===== src/rtl/video_timing_gen_if.sv =====
// Signal bundle between the video timing generator and its consumers
// (pixel fetch, CPU interrupt logic, serial scroll source).
interface video_timing_gen_if #(
  parameter int PIX_W = 9,
  parameter int ROW_W = 8
);
  logic                     phi2;
  logic                     not_phi2;
  logic                     hsync;
  logic                     vsync;
  logic                     visible;
  logic [PIX_W+ROW_W-1:0]   scan_addr;
  logic [9:0]               line_y;
  logic                     shift_clock;
  logic                     shift_data;
  logic                     irq_n;
  logic                     irq_ack;
  logic                     unhold;
  logic                     nmi_in;

  // Interrupt handshake: irq_n is a level held low by the generator until either
  // the vsync window ends or the consumer pulses irq_ack for one master_clock;
  // an ack in the same cycle as a new assertion wins and irq_n stays high.
  modport master (
    output phi2, not_phi2, hsync, vsync, visible, scan_addr, line_y, irq_n,
    input  shift_clock, shift_data, irq_ack, unhold, nmi_in
  );

  modport slave (
    input  phi2, not_phi2, hsync, vsync, visible, scan_addr, line_y, irq_n,
    output shift_clock, shift_data, irq_ack, unhold, nmi_in
  );
endinterface


===== src/rtl/video_timing_gen.sv =====
// Parametrised video timing / scan-address generator with double-buffered scroll
// and vsync interrupt. Optional raster-line interrupt enabled by RASTER_IRQ_EN.
module video_timing_gen #(
  parameter int H_TOTAL      = 400,
  parameter int H_VISIBLE    = 320,
  parameter int H_SYNC_START = 328,
  parameter int H_SYNC_END   = 376,
  parameter int V_TOTAL      = 525,
  parameter int V_VISIBLE    = 480,
  parameter int V_SYNC_START = 490,
  parameter int V_SYNC_END   = 492,
  parameter int LINE_SHIFT   = 1,
  parameter int PIX_W        = 9,
  parameter int ROW_W        = 8
) (
  input  logic                master_clock,
  input  logic                reset,
  video_timing_gen_if.master  vid
`ifdef RASTER_IRQ_EN
  ,
  input  logic [9:0]          raster_line,
  output logic                raster_irq_n
`endif
);

  localparam logic [PIX_W-1:0] H_LAST = PIX_W'(H_TOTAL - 1);
  localparam logic [PIX_W-1:0] H_VIS  = PIX_W'(H_VISIBLE);
  localparam logic [PIX_W-1:0] H_SS   = PIX_W'(H_SYNC_START);
  localparam logic [PIX_W-1:0] H_SE   = PIX_W'(H_SYNC_END);
  localparam logic [9:0]       V_LAST = 10'(V_TOTAL - 1);
  localparam logic [9:0]       V_VIS  = 10'(V_VISIBLE);
  localparam logic [9:0]       V_SS   = 10'(V_SYNC_START);
  localparam logic [9:0]       V_SE   = 10'(V_SYNC_END);

  logic             half_q;
  logic [PIX_W-1:0] pixel_q;
  logic [9:0]       line_q;
  logic             hsync_q;
  logic             vsync_q;
  logic             irq_q;
  logic             hold_q;
  logic [ROW_W-1:0] shadow_q;
  logic [ROW_W-1:0] active_q;
  logic [2:0]       sc_sync_q;

  logic             tick;
  logic             line_adv;
  logic             frame_wrap;
  logic             shift_edge;
  logic             irq_set;
  logic             irq_clr;
  logic [PIX_W-1:0] pixel_next;
  logic [9:0]       line_next;
  logic [9:0]       line_sh;
  logic [ROW_W-1:0] row_addr;

  always_comb begin
    tick       = ~half_q;
    pixel_next = (pixel_q == H_LAST) ? '0 : pixel_q + 1'b1;
    line_next  = (line_q == V_LAST) ? '0 : line_q + 10'd1;
    line_adv   = tick && (pixel_q == H_LAST);
    frame_wrap = line_adv && (line_q == V_LAST);
    shift_edge = sc_sync_q[1] & ~sc_sync_q[2];
    irq_set    = line_adv && (line_next == V_SS) && !hold_q && vid.nmi_in;
    irq_clr    = vid.irq_ack || (line_adv && (line_next == V_SE));
    line_sh    = line_q >> LINE_SHIFT;
    row_addr   = line_sh[ROW_W-1:0] + active_q;
  end

  always_ff @(posedge master_clock) begin
    if (!reset) begin
      half_q    <= 1'b0;
      pixel_q   <= '0;
      line_q    <= '0;
      hsync_q   <= 1'b1;
      vsync_q   <= 1'b1;
      irq_q     <= 1'b1;
      hold_q    <= 1'b1;
      shadow_q  <= '0;
      active_q  <= '0;
      sc_sync_q <= '0;
    end else begin
      half_q    <= ~half_q;
      sc_sync_q <= {sc_sync_q[1:0], vid.shift_clock};
      // Syncs are decided from the next counter value so they line up with blanking.
      if (tick) begin
        pixel_q <= pixel_next;
        if (pixel_next == H_SS)      hsync_q <= 1'b0;
        else if (pixel_next == H_SE) hsync_q <= 1'b1;
      end
      if (line_adv) begin
        line_q <= line_next;
        if (line_next == V_SS)      vsync_q <= 1'b0;
        else if (line_next == V_SE) vsync_q <= 1'b1;
      end
      if (frame_wrap) active_q <= shadow_q;
      // Scroll bits only land in blanking so a frame never scrolls mid-scan.
      if (shift_edge && (line_q >= V_VIS))
        shadow_q <= {shadow_q[ROW_W-2:0], vid.shift_data};
      if (irq_clr)      irq_q <= 1'b1;
      else if (irq_set) irq_q <= 1'b0;
      if (vid.unhold) hold_q <= 1'b0;
    end
  end

`ifdef RASTER_IRQ_EN
  logic [9:0] raster_q;
  logic       raster_irq_q;

  always_ff @(posedge master_clock) begin
    if (!reset) begin
      raster_q     <= '0;
      raster_irq_q <= 1'b1;
    end else begin
      if (vid.irq_ack)   raster_irq_q <= 1'b1;
      else if (line_adv) raster_irq_q <= !((line_next == raster_q) && !hold_q);
      if (frame_wrap)    raster_q <= raster_line;
    end
  end

  assign raster_irq_n = raster_irq_q;
`endif

  assign vid.phi2      = half_q;
  assign vid.not_phi2  = ~half_q;
  assign vid.hsync     = hsync_q;
  assign vid.vsync     = vsync_q;
  assign vid.visible   = (pixel_q < H_VIS) && (line_q < V_VIS);
  assign vid.scan_addr = {row_addr, pixel_q};
  assign vid.line_y    = line_q;
  assign vid.irq_n     = irq_q;

endmodule


===== src/flat_wrapper.sv =====
// flat-port wrapper written by rule: the top's interface ports become plain ports
module video_timing_gen_flat 
#(
  parameter int H_TOTAL      = 400,
  parameter int H_VISIBLE    = 320,
  parameter int H_SYNC_START = 328,
  parameter int H_SYNC_END   = 376,
  parameter int V_TOTAL      = 525,
  parameter int V_VISIBLE    = 480,
  parameter int V_SYNC_START = 490,
  parameter int V_SYNC_END   = 492,
  parameter int LINE_SHIFT   = 1,
  parameter int PIX_W        = 9,
  parameter int ROW_W        = 8
)
  (master_clock, reset, vid_phi2, vid_not_phi2, vid_hsync, vid_vsync, vid_visible, vid_scan_addr, vid_line_y, vid_irq_n, vid_shift_clock, vid_shift_data, vid_irq_ack, vid_unhold, vid_nmi_in);
  video_timing_gen_if #(.PIX_W(PIX_W), .ROW_W(ROW_W)) vid_i ();
  input  logic master_clock;
  input  logic reset;
  output wire logic [$bits(vid_i.phi2)-1:0] vid_phi2;
  output wire logic [$bits(vid_i.not_phi2)-1:0] vid_not_phi2;
  output wire logic [$bits(vid_i.hsync)-1:0] vid_hsync;
  output wire logic [$bits(vid_i.vsync)-1:0] vid_vsync;
  output wire logic [$bits(vid_i.visible)-1:0] vid_visible;
  output wire logic [$bits(vid_i.scan_addr)-1:0] vid_scan_addr;
  output wire logic [$bits(vid_i.line_y)-1:0] vid_line_y;
  output wire logic [$bits(vid_i.irq_n)-1:0] vid_irq_n;
  input wire logic [$bits(vid_i.shift_clock)-1:0] vid_shift_clock;
  input wire logic [$bits(vid_i.shift_data)-1:0] vid_shift_data;
  input wire logic [$bits(vid_i.irq_ack)-1:0] vid_irq_ack;
  input wire logic [$bits(vid_i.unhold)-1:0] vid_unhold;
  input wire logic [$bits(vid_i.nmi_in)-1:0] vid_nmi_in;
  assign vid_phi2 = vid_i.phi2;
  assign vid_not_phi2 = vid_i.not_phi2;
  assign vid_hsync = vid_i.hsync;
  assign vid_vsync = vid_i.vsync;
  assign vid_visible = vid_i.visible;
  assign vid_scan_addr = vid_i.scan_addr;
  assign vid_line_y = vid_i.line_y;
  assign vid_irq_n = vid_i.irq_n;
  assign vid_i.shift_clock = vid_shift_clock;
  assign vid_i.shift_data = vid_shift_data;
  assign vid_i.irq_ack = vid_irq_ack;
  assign vid_i.unhold = vid_unhold;
  assign vid_i.nmi_in = vid_nmi_in;
  video_timing_gen #(.H_TOTAL(H_TOTAL), .H_VISIBLE(H_VISIBLE), .H_SYNC_START(H_SYNC_START), .H_SYNC_END(H_SYNC_END), .V_TOTAL(V_TOTAL), .V_VISIBLE(V_VISIBLE), .V_SYNC_START(V_SYNC_START), .V_SYNC_END(V_SYNC_END), .LINE_SHIFT(LINE_SHIFT), .PIX_W(PIX_W), .ROW_W(ROW_W)) u_core (.master_clock(master_clock), .reset(reset), .vid(vid_i));
endmodule

===== config.mk =====
export PLATFORM = asap7
export DESIGN_NAME = video_timing_gen_flat
export DESIGN_NICKNAME = d
export VERILOG_FILES = /design/src/rtl/video_timing_gen_if.sv /design/src/rtl/video_timing_gen.sv /design/src/flat_wrapper.sv
export SDC_FILE = /design/constraint.sdc
export NUM_CORES = 1
export LEC_CHECK = 0
export ABC_AREA = 1
export BUFFER_PORTS_ARGS = -buffer_cell BUFx2_ASAP7_75t_R
export CAP_MARGIN = 20
export CORE_AREA = 1 1 9.8 8.3
export CORNER = BC
export CTS_BUF_LIST = BUFx4_ASAP7_75t_R
export DETAILED_ROUTE_END_ITERATION = 7
export DIE_AREA = 0 0 10.8 9.3
export PLACE_DENSITY = 0.87
export SYNTH_ARGS = -nofsm -noshare
export SYNTH_HDL_FRONTEND = slang
export SYNTH_SLANG_ARGS = --single-unit

===== constraint.sdc =====
# times in ps, capacitances in fF
create_clock -name master_clock -period 380 [get_ports master_clock]
set_clock_uncertainty 10 [all_clocks]
set_input_delay 0 -clock master_clock [delete_from_list [all_inputs] [get_ports master_clock]]
set_output_delay 0 -clock master_clock [all_outputs]
set_load 1 [all_outputs]

==> results of run 1 <==
## flip-flops by register name (all words and copies together), names as in the netlist
signal,flops
u_core.sc_sync_q,3
u_core.active_q,8
u_core.vid.vsync,1
u_core.vid.line_y,10
u_core.hold_q,1
u_core.vid.irq_n,1
u_core.shadow_q,8
u_core.vid.phi2,1
u_core.pixel_q,9
u_core.vid.hsync,1
## report_power, final
part | leakage (nW) | switching [mW] | internal, mW
sequential | 6.92 | 0.00285 | 0.172
combinational | 20.4 | 0.00920 | 0.00859
clock | 0.495 | 0.0576 | 0.0348
total | 27.8 | 0.0697 | 0.215
## path summary, 6_finish.rpt
check        slack (ps)  depth (start not counted)                         endpoint                         startpoint
min                   2                          6  u_core.shadow_q[0]$_SDFFE_PN0P_                     vid_shift_data
min reg2reg          23                          1   u_core.sc_sync_q[1]$_SDFF_PN0_     u_core.sc_sync_q[0]$_SDFF_PN0_
max reg2reg         140                          9    u_core.vid.irq_n$_SDFFE_PP1P_  u_core.vid.line_y[1]$_SDFFE_PN0P_
max                  56                         13                vid_scan_addr[16]  u_core.vid.line_y[1]$_SDFFE_PN0P_
## placed cells by master, fill, tap and decap left out, drive strengths merged, types with 7 or more instances in the layout
| cell | Yosys | routed |
|---|---|---|
| AND2 | 13 | 13 |
| AND3 | 9 | 9 |
| AO21 | 8 | 8 |
| AO32 | 8 | 8 |
| AOI21 | 7 | 7 |
| BUF | 13 | 64 |
| DFFHQN | 43 | 43 |
| INV | 54 | 57 |
| NAND2 | 43 | 43 |
| NAND3 | 8 | 8 |
| NOR2 | 23 | 23 |
| NOR3 | 8 | 8 |
| OA211 | 20 | 20 |
| OAI21 | 8 | 8 |
| XOR2 | 11 | 11 |
## layout make-up
class                      count  area (um2)
tap                           52       1.516
sequential                    43       12.54
timing repair buffer          59       4.301
fill                         317       18.20
clock inverter                 3      0.1895
multi-input combinational    183       21.56
inverter                      54       2.595
clock buffer                   5      0.5103
## cell usage after synthesis (3+ instances only)
master,count
AO32x1,8
NAND2x2,5
AND2x2,13
NAND3x1,5
AND3x1,9
AOI21x1,7
NAND3x2,3
FAx1,3
DFFHQNx1,43
INVx2,4
OA211x2,20
NOR2x1,14
BUFx6f,5
INVx1,46
AO21x1,8
OAI21x1,8
NOR3x1,6
NOR2x2,9
BUFx3,3
NAND2x1,38
XOR2x2,11
## worst register-to-register path, delay by kind of cell (launching register included)
family                 cells  stage delay [ps]
flip-flops                 1               62
AND/OR/NAND/NOR            7              137
AO/OA/AOI/OAI              1               10
buffers and inverters      1               14
## routing by layer
| layer | vias up | GRT usage [%] | wire length (um) |
|---|---|---|---|
| M2 | 1331 | 19.52 | 249 |
| M7 | - | 0 | 0 |
| M5 | 0 | 2.261 | 17 |
| M1 | 1037 | - | - |
| M6 | 0 | 0 | 0 |
| M4 | 33 | 2.600 | 65 |
| M3 | 138 | 16.26 | 314 |
## per-stage QoR
step,util (%),setup slack [ps],power (mW),hold WS (ps),cells
floorplan,-,135.0,0.1917,-14.03,293
global placement,66.86,106.6,0.1943,-2.011,371
detailed placement,66.86,101.3,0.1945,-1.769,371
CTS,70.37,53.12,0.2858,1.566,399
global route,70.37,41.73,0.2916,1.976,399
finish,70.37,56.08,0.2846,2.477,399
## cells by family (layout without fill, tap and decap cells)
kind of cell / after synthesis / count (layout) / share of synthesized area [%]
and+or+nand+nor: 110 / 110 / 32.21
buffers and inverters: 67 / 121 / 11.06
AOI/OAI and AO/OA: 57 / 57 / 17.00
DFF: 43 / 43 / 32.70
xor gates and xnor gates: 13 / 13 / 5.437
adders and majority gates: 3 / 3 / 1.597
==> key figures, run 1 <==
Synth
  • Post-synth top area share: 32.70%
  • Synthesis Warnings: 1
  • Ys flop type: DFFHQNx1
  • Post-synthesis sequential area ratio: 32.70%
  • Mapped Nets: 303
  • FF+latch count, synth: 43
  • Synth unique cells: 38
  • Yosys top cell by area: DFFHQNx1
  • Synth area leaders: DFFHQNx1, NAND2x1, OA211x2, INVx1, XOR2x2
  • Post-synthesis area per instance: 0.1309 um2
  • Post-synthesis cell area: 38.35 um2
  • Async SR Flop Fraction: 0%
  • Synth Instances: 293

Timing
  • Relative slew slack: 73.47%
  • Max Fclk: 3.087 GHz
  • Worst Tran Pin Value: 84.88 ps
  • RSZ-0062 raised after global routing: no
  • Fin. Hold Viols: 0
  • Max-slew violation count: 0
  • Setup violations, final: 0
  • Period minus WS final: 323.9 ps
  • Setup TNS: 0 ps
  • Crit share post-route: 85.24%

Power
  • VDD IR max: 2.118 mV
  • Leak: 27.81 nW
  • Pwr dens: 6586 nW/um2

Finish
  • Number of diodes: 0
  • Final Cell Area: 43.22 um2
  • Layout Nets: 356
  • Share of cells above drive strength 1: 42.07%
  • Syn-to-layout area delta: 12.70%

Drt
  • Starting DRT DRC Count: 31
  • DR vias/cell: 6.363
  • Via count: 2539
  • DRT Wirelength: 647 um
  • # DRC: 0
  • WL per Instance: 1.622 um
  • DR pass1 iterations: 3
  • Antenna Nets Post-Route: 0

Clock network
  • Worst-Skew Late Latency: 43 ps
  • CTS Hold Buffers Added: 20
  • CTS root buf: BUFx4
  • # H-tree levels: 2
  • CTS Buf Count: 5
  • Post-CTS resize count: 0
  • Postcts setup bufs: 0
  • Clk sinks: 43
  • CTS tree: built
  • Longest Clk Path Bufs: 2
  • Clock slew at reported path FFs: 19 ps

Worst setup path
  • Buf+Inv Stages, Crit Path: 5
  • Crit-path leading delay family: flip-flops
  • Worst setup SP type: flip-flop
  • WP data required: 370 ps
  • Kind of critical path: flip-flop to output port
  • CP endpoint kind: output port
  • Critical path arrival: 314 ps
  • CP max stage delay: 62 ps
  • Cell mode on critical path: INVx1
  • Crit path max-delay cell type: DFFHQNx1
  • Worst-path cell chain: NOR2x1 -> FAx1 -> INVx1 -> FAx1 -> INVx1 -> OA21x2 -> INVx1 -> AO22x1 -> INVx1 -> AO21x1 -> NAND2x1 -> XOR2x2 -> BUFx2
  • Critical path fanouts, max: 7

Placed design
  • GP Congestion: 0.5602
  • Post-DP Area: 41.06 um2
  • Hpwl dp: 492.8 um
  • Port bufs: 39

Floorplan
  • Cell row count: 26
  • Die Span Y: 9.300 um
  • Die width: 10.80 um
  • Core Area: 61.41 um2
  • Die ar.: 100.4 um2
  • Initial Util: 62.44%
  • I/O pins: 40

Hold path
  • HP Class: input port to flip-flop

Global route
  • GRT overflow: 0
  • Tot GR Track Use: 8.351%
  • First-pass GRT wire length: 1075 um
  • Largest net degree at the start of global routing: 26
  • Number of global-route vias before repair: 2403

Outcome
  • Status: finished, final reports clean

Job
  • Maxcap violations: 0
No activity file was read; power rests on OpenSTA's default activity.
==> run 2: changes to the inputs <==
Settings changed: HOLD_SLACK_MARGIN set to 6.0.
==> key figures, run 2 (synthesized netlist as in run 1, its figures left out) <==
Clock network
  • Longest Clk Path Bufs: 2 (unchanged)
  • # H-tree levels: 2 (unchanged)
  • Clock slew at reported path FFs: 20 ps (about the same)
  • CTS Buf Count: 5 (unchanged)
  • CTS tree: built
  • Worst-Skew Late Latency: 43 ps (about the same)
  • Clk sinks: 43 (unchanged)
  • Postcts setup bufs: 0 (unchanged)
  • CTS root buf: BUFx4

Placed design
  • Hpwl dp: 492.8 um (unchanged)
  • Post-DP Area: 41.06 um2 (unchanged)
  • Pre-CTS WS: 101.3 ps (unchanged)
  • GP Congestion: 0.5602 (unchanged)
  • Port bufs: 39 (unchanged)

Hold path
  • Hold depth: 7 (+1)
  • HP Class: input port to flip-flop

Finish
  • Final Cell Area: 43.51 um2 (+0.67%)
  • Commonest non-fill, non-tap cells in the layout: BUFx2, INVx1, DFFHQNx1
  • Share of cells above drive strength 1: 42.74% (+0.66 points)
  • Syn-to-layout area delta: 13.46%
  • Largest register FFs: 10 (unchanged)
  • Filler cells: 321 (+1.3%)
  • Most common cell after layout, fill and taps aside: BUFx2
  • Layout Nets: 360 (+1.1%)
  • Number of diodes: 0 (unchanged)

Drt
  • DR vias/cell: 6.385 (+0.33%)
  • Starting DRT DRC Count: 51 (+65%)
  • DR WL M4: 56 um (-14%)
  • # DRC: 0 (unchanged)
  • Antenna Nets Post-Route: 0 (unchanged)
  • DR pass1 iterations: 4 (+1)
  • Via count: 2573 (+1.3%)
  • M2 WL: 260 um (+4.4%)
  • WL per Instance: 1.638 um (+1.0%)
  • WL M3: 325 um (+3.5%)
  • DRT Wirelength: 660 um (+2.0%)

Timing
  • Period minus WS final: 325.3 ps (+1.346 ps)
  • Setup violations, final: 0 (unchanged)
  • Worst Tran Pin Value: 84.70 ps (-0.1886 ps)
  • Min Hold Slack: 8.227 ps (+5.750 ps)
  • RSZ-0062 raised after global routing: no
  • Max Fclk: 3.074 GHz (-0.41%)
  • Setup TNS: 0 ps (unchanged)
  • Final setup margin: 54.73 ps (-1.346 ps)
  • Relative slew slack: 73.53% (about the same)
  • Crit share post-route: 85.60% (+0.35 points)
  • Max-slew violation count: 0 (unchanged)
  • Fin. Hold Viols: 0 (unchanged)

Floorplan
  • Die width: 10.80 um (unchanged)
  • Core Area: 61.41 um2 (unchanged)
  • Die ar.: 100.4 um2 (unchanged)
  • I/O pins: 40 (unchanged)
  • Die Span Y: 9.300 um (unchanged)
  • Cell row count: 26 (unchanged)
  • Initial Util: 62.44% (unchanged)

Global route
  • Tot GR Track Use: 8.460% (+0.11 points)
  • GRT overflow: 0 (unchanged)
  • First-pass GRT wire length: 1086 um (+1.0%)
  • Largest net degree at the start of global routing: 24 (-7.7%)
  • Number of global-route vias before repair: 2428 (+1.0%)

Worst setup path
  • Buf+Inv Stages, Crit Path: 5 (unchanged)
  • Worst reg-to-reg path cell count: 10 (+1)
  • Critical path arrival: 315 ps (about the same)
  • CP endpoint kind: output port
  • CP max stage delay: 62 ps (about the same)
  • Cell mode on critical path: INVx1
  • WP data required: 370 ps (about the same)
  • Critical path depth: 13 (unchanged)
  • Crit-path leading delay family: flip-flops
  • Critical path fanouts, max: 7 (unchanged)
  • Crit path max-delay cell type: DFFHQNx1
  • Kind of critical path: flip-flop to output port
  • Worst-path cell chain: NOR2x1 -> FAx1 -> INVx1 -> FAx1 -> INVx1 -> OA21x2 -> INVx1 -> AO22x1 -> INVx1 -> AO21x1 -> NAND2x1 -> XOR2x2 -> BUFx2
  • Worst setup SP type: flip-flop

Power
  • Leak: 28.04 nW (+0.81%)
  • Pwr dens: 6568 nW/um2 (-0.27%)
  • Total Power: 285.8 uW (+0.40%)
  • VDD IR max: 2.284 mV (+7.9%)

Job
  • Maxcap violations: 0 (unchanged)

Outcome
  • Status: finished, final reports clean
-- run 2: cell types whose count changed in the layout (fill, tap and decap cells not counted) --
cell   before  now
BUFx2      59   63
-- run 2: path summary, 6_finish.rpt --
| path | startpoint | endpoint | slack, ps |
|---|---|---|---|
| setup / recovery | u_core.vid.line_y[1]$_SDFFE_PN0P_ | vid_scan_addr[16] | 55 |
| hold / removal | vid_irq_ack | u_core.vid.irq_n$_SDFFE_PP1P_ | 8 |
| setup reg to reg | u_core.vid.line_y[1]$_SDFFE_PN0P_ | u_core.vid.irq_n$_SDFFE_PP1P_ | 127 |
| hold reg to reg | u_core.sc_sync_q[0]$_SDFF_PN0_ | u_core.sc_sync_q[1]$_SDFF_PN0_ | 24 |
-- run 2: layer usage --
layer	vias up	global-route usage, %	part of all wire (%)
M3	127	16.70	49
M2	1370	19.57	39
M1	1045	-	-
M6	0	0	0
M7	-	0	0
M4	31	2.600	8.5
M5	0	2.261	2.6
-- run 2: area by class of cell --
| type | instances | area, um2 | share of cell area, % |
|---|---|---|---|
| multi-input combinational | 183 | 21.56 | 49.56 |
| sequential | 43 | 12.54 | 28.82 |
| timing repair buffer | 63 | 4.593 | 10.56 |
| inverter | 54 | 2.595 | 5.965 |
| tap | 52 | 1.516 | 3.485 |
| clock buffer | 5 | 0.5103 | 1.173 |
| clock inverter | 3 | 0.1895 | 0.4357 |
-- run 2: repair_timing --
action                    in CTS  in global routing
gates resized for setup        0                  0
hold endpoints to repair      28                  0
hold buffers                  24                  0
-- run 2: tightest hold or removal path: cells and delay by family --
kind | cells | cell delay, ps
AO/OA/AOI/OAI | 2 | 11
AND/OR/NAND/NOR | 1 | 15
buffers and inverters | 4 | 47
-- run 2: power breakdown --
group          switching [mW]  internal [mW]  total (mW)
registers             0.00287          0.172       0.174
clock network          0.0583         0.0348      0.0931
logic                 0.00933        0.00892      0.0183
total                  0.0705          0.215       0.286
-- run 2: metrics by stage --
step / utilization (%) / std cells
CTS: 70.85 / 403
global placement: 66.86 / 371
floorplan: - / 293
global route: 70.85 / 403
finish: 70.85 / 403
detailed placement: 66.86 / 371
==> run 3: changes to the inputs <==
Settings changed: ABC_CLOCK_PERIOD_IN_PS set to 320, CORE_AREA 1 1 9.8 8.3 to 1 1 10.1 8.5, DIE_AREA 0 0 10.8 9.3 to 0 0 11.1 9.5, PLACE_DENSITY 0.87 to 0.82.
Clock period 380 ps to 320 ps, I/O delays scaled along.
==> key figures, run 3 (synthesized netlist as in run 1, its figures left out) <==
Outcome
  • Status: finished, final reports clean

Floorplan
  • Die ar.: 105.5 um2 (+5.0%)
  • I/O pins: 40 (unchanged)
  • Core Area: 66.13 um2 (+7.7%)
  • Die Span Y: 9.500 um (+2.2%)
  • Cell row count: 27 (+3.8%)
  • Initial Util: 57.98% (-4.5 points)
  • Die width: 11.10 um (+2.8%)

Timing
  • Max-slew violation count: 0 (unchanged)
  • Worst Tran Pin Value: 82.86 ps (-1.831 ps)
  • Setup violations, final: 0 (unchanged)
  • Final setup margin: 12.75 ps (-41.98 ps)
  • Min Hold Slack: 8.790 ps (+0.5631 ps)
  • RSZ-0062 raised after global routing: no
  • Period minus WS final: 307.3 ps
  • Relative slew slack: 74.10% (+0.57 points)
  • Fin. Hold Viols: 0 (unchanged)
  • Crit share post-route: 96.02%
  • Max Fclk: 3.255 GHz
  • Setup TNS: 0 ps (unchanged)

Hold path
  • Hold depth: 7 (unchanged)
  • Min-delay src: vid_irq_ack
  • Hold Path Sink: u_core.vid.irq_n$_SDFFE_PP1P_
  • HP Class: input port to flip-flop

Drt
  • WL per Instance: 1.623 um (-0.93%)
  • Antenna Nets Post-Route: 0 (unchanged)
  • DRT Wirelength: 662 um (+0.30%)
  • Starting DRT DRC Count: 21 (-59%)
  • Via count: 2625 (+2.0%)
  • # DRC: 0 (unchanged)
  • DR vias/cell: 6.434 (+0.77%)
  • DR pass1 iterations: 3 (-1)

Power
  • Pwr dens: 7840 nW/um2 (+19%)
  • Leak: 28.58 nW (+1.9%)
  • Total Power: 344.1 uW (+20%)
  • VDD IR max: 2.621 mV (+15%)

Finish
  • Non-Filler Instances: 408 (+1.2%)
  • Number of diodes: 0 (unchanged)
  • Share of cells above drive strength 1: 43.50% (+0.77 points)
  • Layout Nets: 363 (+0.83%)
  • Commonest non-fill, non-tap cells in the layout: BUFx2, INVx1, DFFHQNx1
  • Largest register FFs: 10 (unchanged)
  • Final Cell Area: 43.89 um2 (+0.87%)
  • Fin util: 66.36% (-4.5 points)
  • Most common cell after layout, fill and taps aside: BUFx2
  • Syn-to-layout area delta: 14.45%

Clock network
  • CTS root buf: BUFx4
  • Clock slew at reported path FFs: 23 ps (+4 ps)
  • Worst-Skew Late Latency: 43 ps (about the same)
  • Clk sinks: 43 (unchanged)
  • CTS tree: built
  • # H-tree levels: 2 (unchanged)
  • CTS Buf Count: 5 (unchanged)
  • Longest Clk Path Bufs: 2 (unchanged)

Worst setup path
  • Critical path fanouts, max: 3 (-4)
  • Critical path arrival: 297 ps (-18 ps)
  • CP endpoint kind: output port
  • Critical R2R Capture: u_core.vid.irq_n$_SDFFE_PP1P_
  • R2r startpoint: u_core.vid.line_y[1]$_SDFFE_PN0P_
  • Flop-to-flop setup slack: 77 ps (-50 ps)
  • Worst reg-to-reg path cell count: 11 (+1)
  • WP data required: 310 ps (-60 ps)
  • Kind of critical path: flip-flop to output port
  • Worst setup SP type: flip-flop

Placed design
  • Port bufs: 39 (unchanged)
  • Post-Place Cells: 374 (+0.81%)
  • Pre-CTS WS: 52.03 ps (-49.27 ps)
  • GP Congestion: 0.5644 (+0.75%)
  • Post-DP Area: 41.20 um2 (+0.36%)
  • Hpwl dp: 494.2 um (+0.28%)

Job
  • Maxcap violations: 0 (unchanged)

Global route
  • Number of global-route vias before repair: 2521 (+3.8%)
  • Tot GR Track Use: 8.066% (-0.39 points)
  • Largest net degree at the start of global routing: 24 (unchanged)
  • GRT overflow: 0 (unchanged)
  • First-pass GRT wire length: 1110 um (+2.2%)
-- run 3: worst max path at each step --
stage,startpoint,end,slack (ps),cells after the start
floorplan,u_core.vid.line_y[2]$_SDFFE_PN0P_,vid_scan_addr[16],75,12
global placement,u_core.vid.line_y[2]$_SDFFE_PN0P_,vid_scan_addr[16],56,13
detailed placement,u_core.vid.line_y[2]$_SDFFE_PN0P_,vid_scan_addr[16],52,13
CTS,u_core.vid.line_y[2]$_SDFFE_PN0P_,vid_scan_addr[16],4,13
global route,u_core.active_q[0]$_SDFFE_PN0P_,vid_scan_addr[16],2,13
finish,u_core.active_q[0]$_SDFFE_PN0P_,vid_scan_addr[16],13,13
-- run 3: report_power, final --
group,switching (mW),internal [mW]
clock network,0.0724,0.0430
logic,0.0113,0.0106
registers,0.00331,0.204
-- run 3: metal layers --
layer | vias up | share of wire [%] | wire length (um) | track usage [%]
M7 | - | 0 | 0 | 0
M3 | 134 | 48 | 315 | 16.35
M2 | 1407 | 40 | 263 | 17.87
M1 | 1051 | - | - | -
M6 | 0 | 0 | 0 | 0
M4 | 33 | 8.6 | 57 | 2.633
M5 | 0 | 3.8 | 25 | 2.169
-- run 3: repair_timing --
| item | CTS | global route |
|---|---|---|
| setup buffers | 0 | 2 |
| hold endpoints to repair | 28 | 0 |
| endpoints found under the setup margin | 0 | 1 |
| hold buffers | 24 | 0 |
| gates resized for setup | 0 | 1 |
-- run 3: area by class of cell --
class,count,area [um2]
inverter,54,2.610
timing repair buffer,66,4.855
clock inverter,3,0.2333
multi-input combinational,183,21.56
fill,359,22.25
sequential,43,12.54
clock buffer,5,0.5103
tap,54,1.575
-- run 3: critical path, stage by stage, from the launching register on --
cell and delay (ps):
DFFHQNx1 47, NOR2x1 17, FAx1 19, INVx1 14, FAx1 19, INVx1 20, OA21x2 22, INVx1 5
AO22x1 19, INVx1 7, AO21x1 16, NAND2x1 9, XOR2x2 25, BUFx2 13
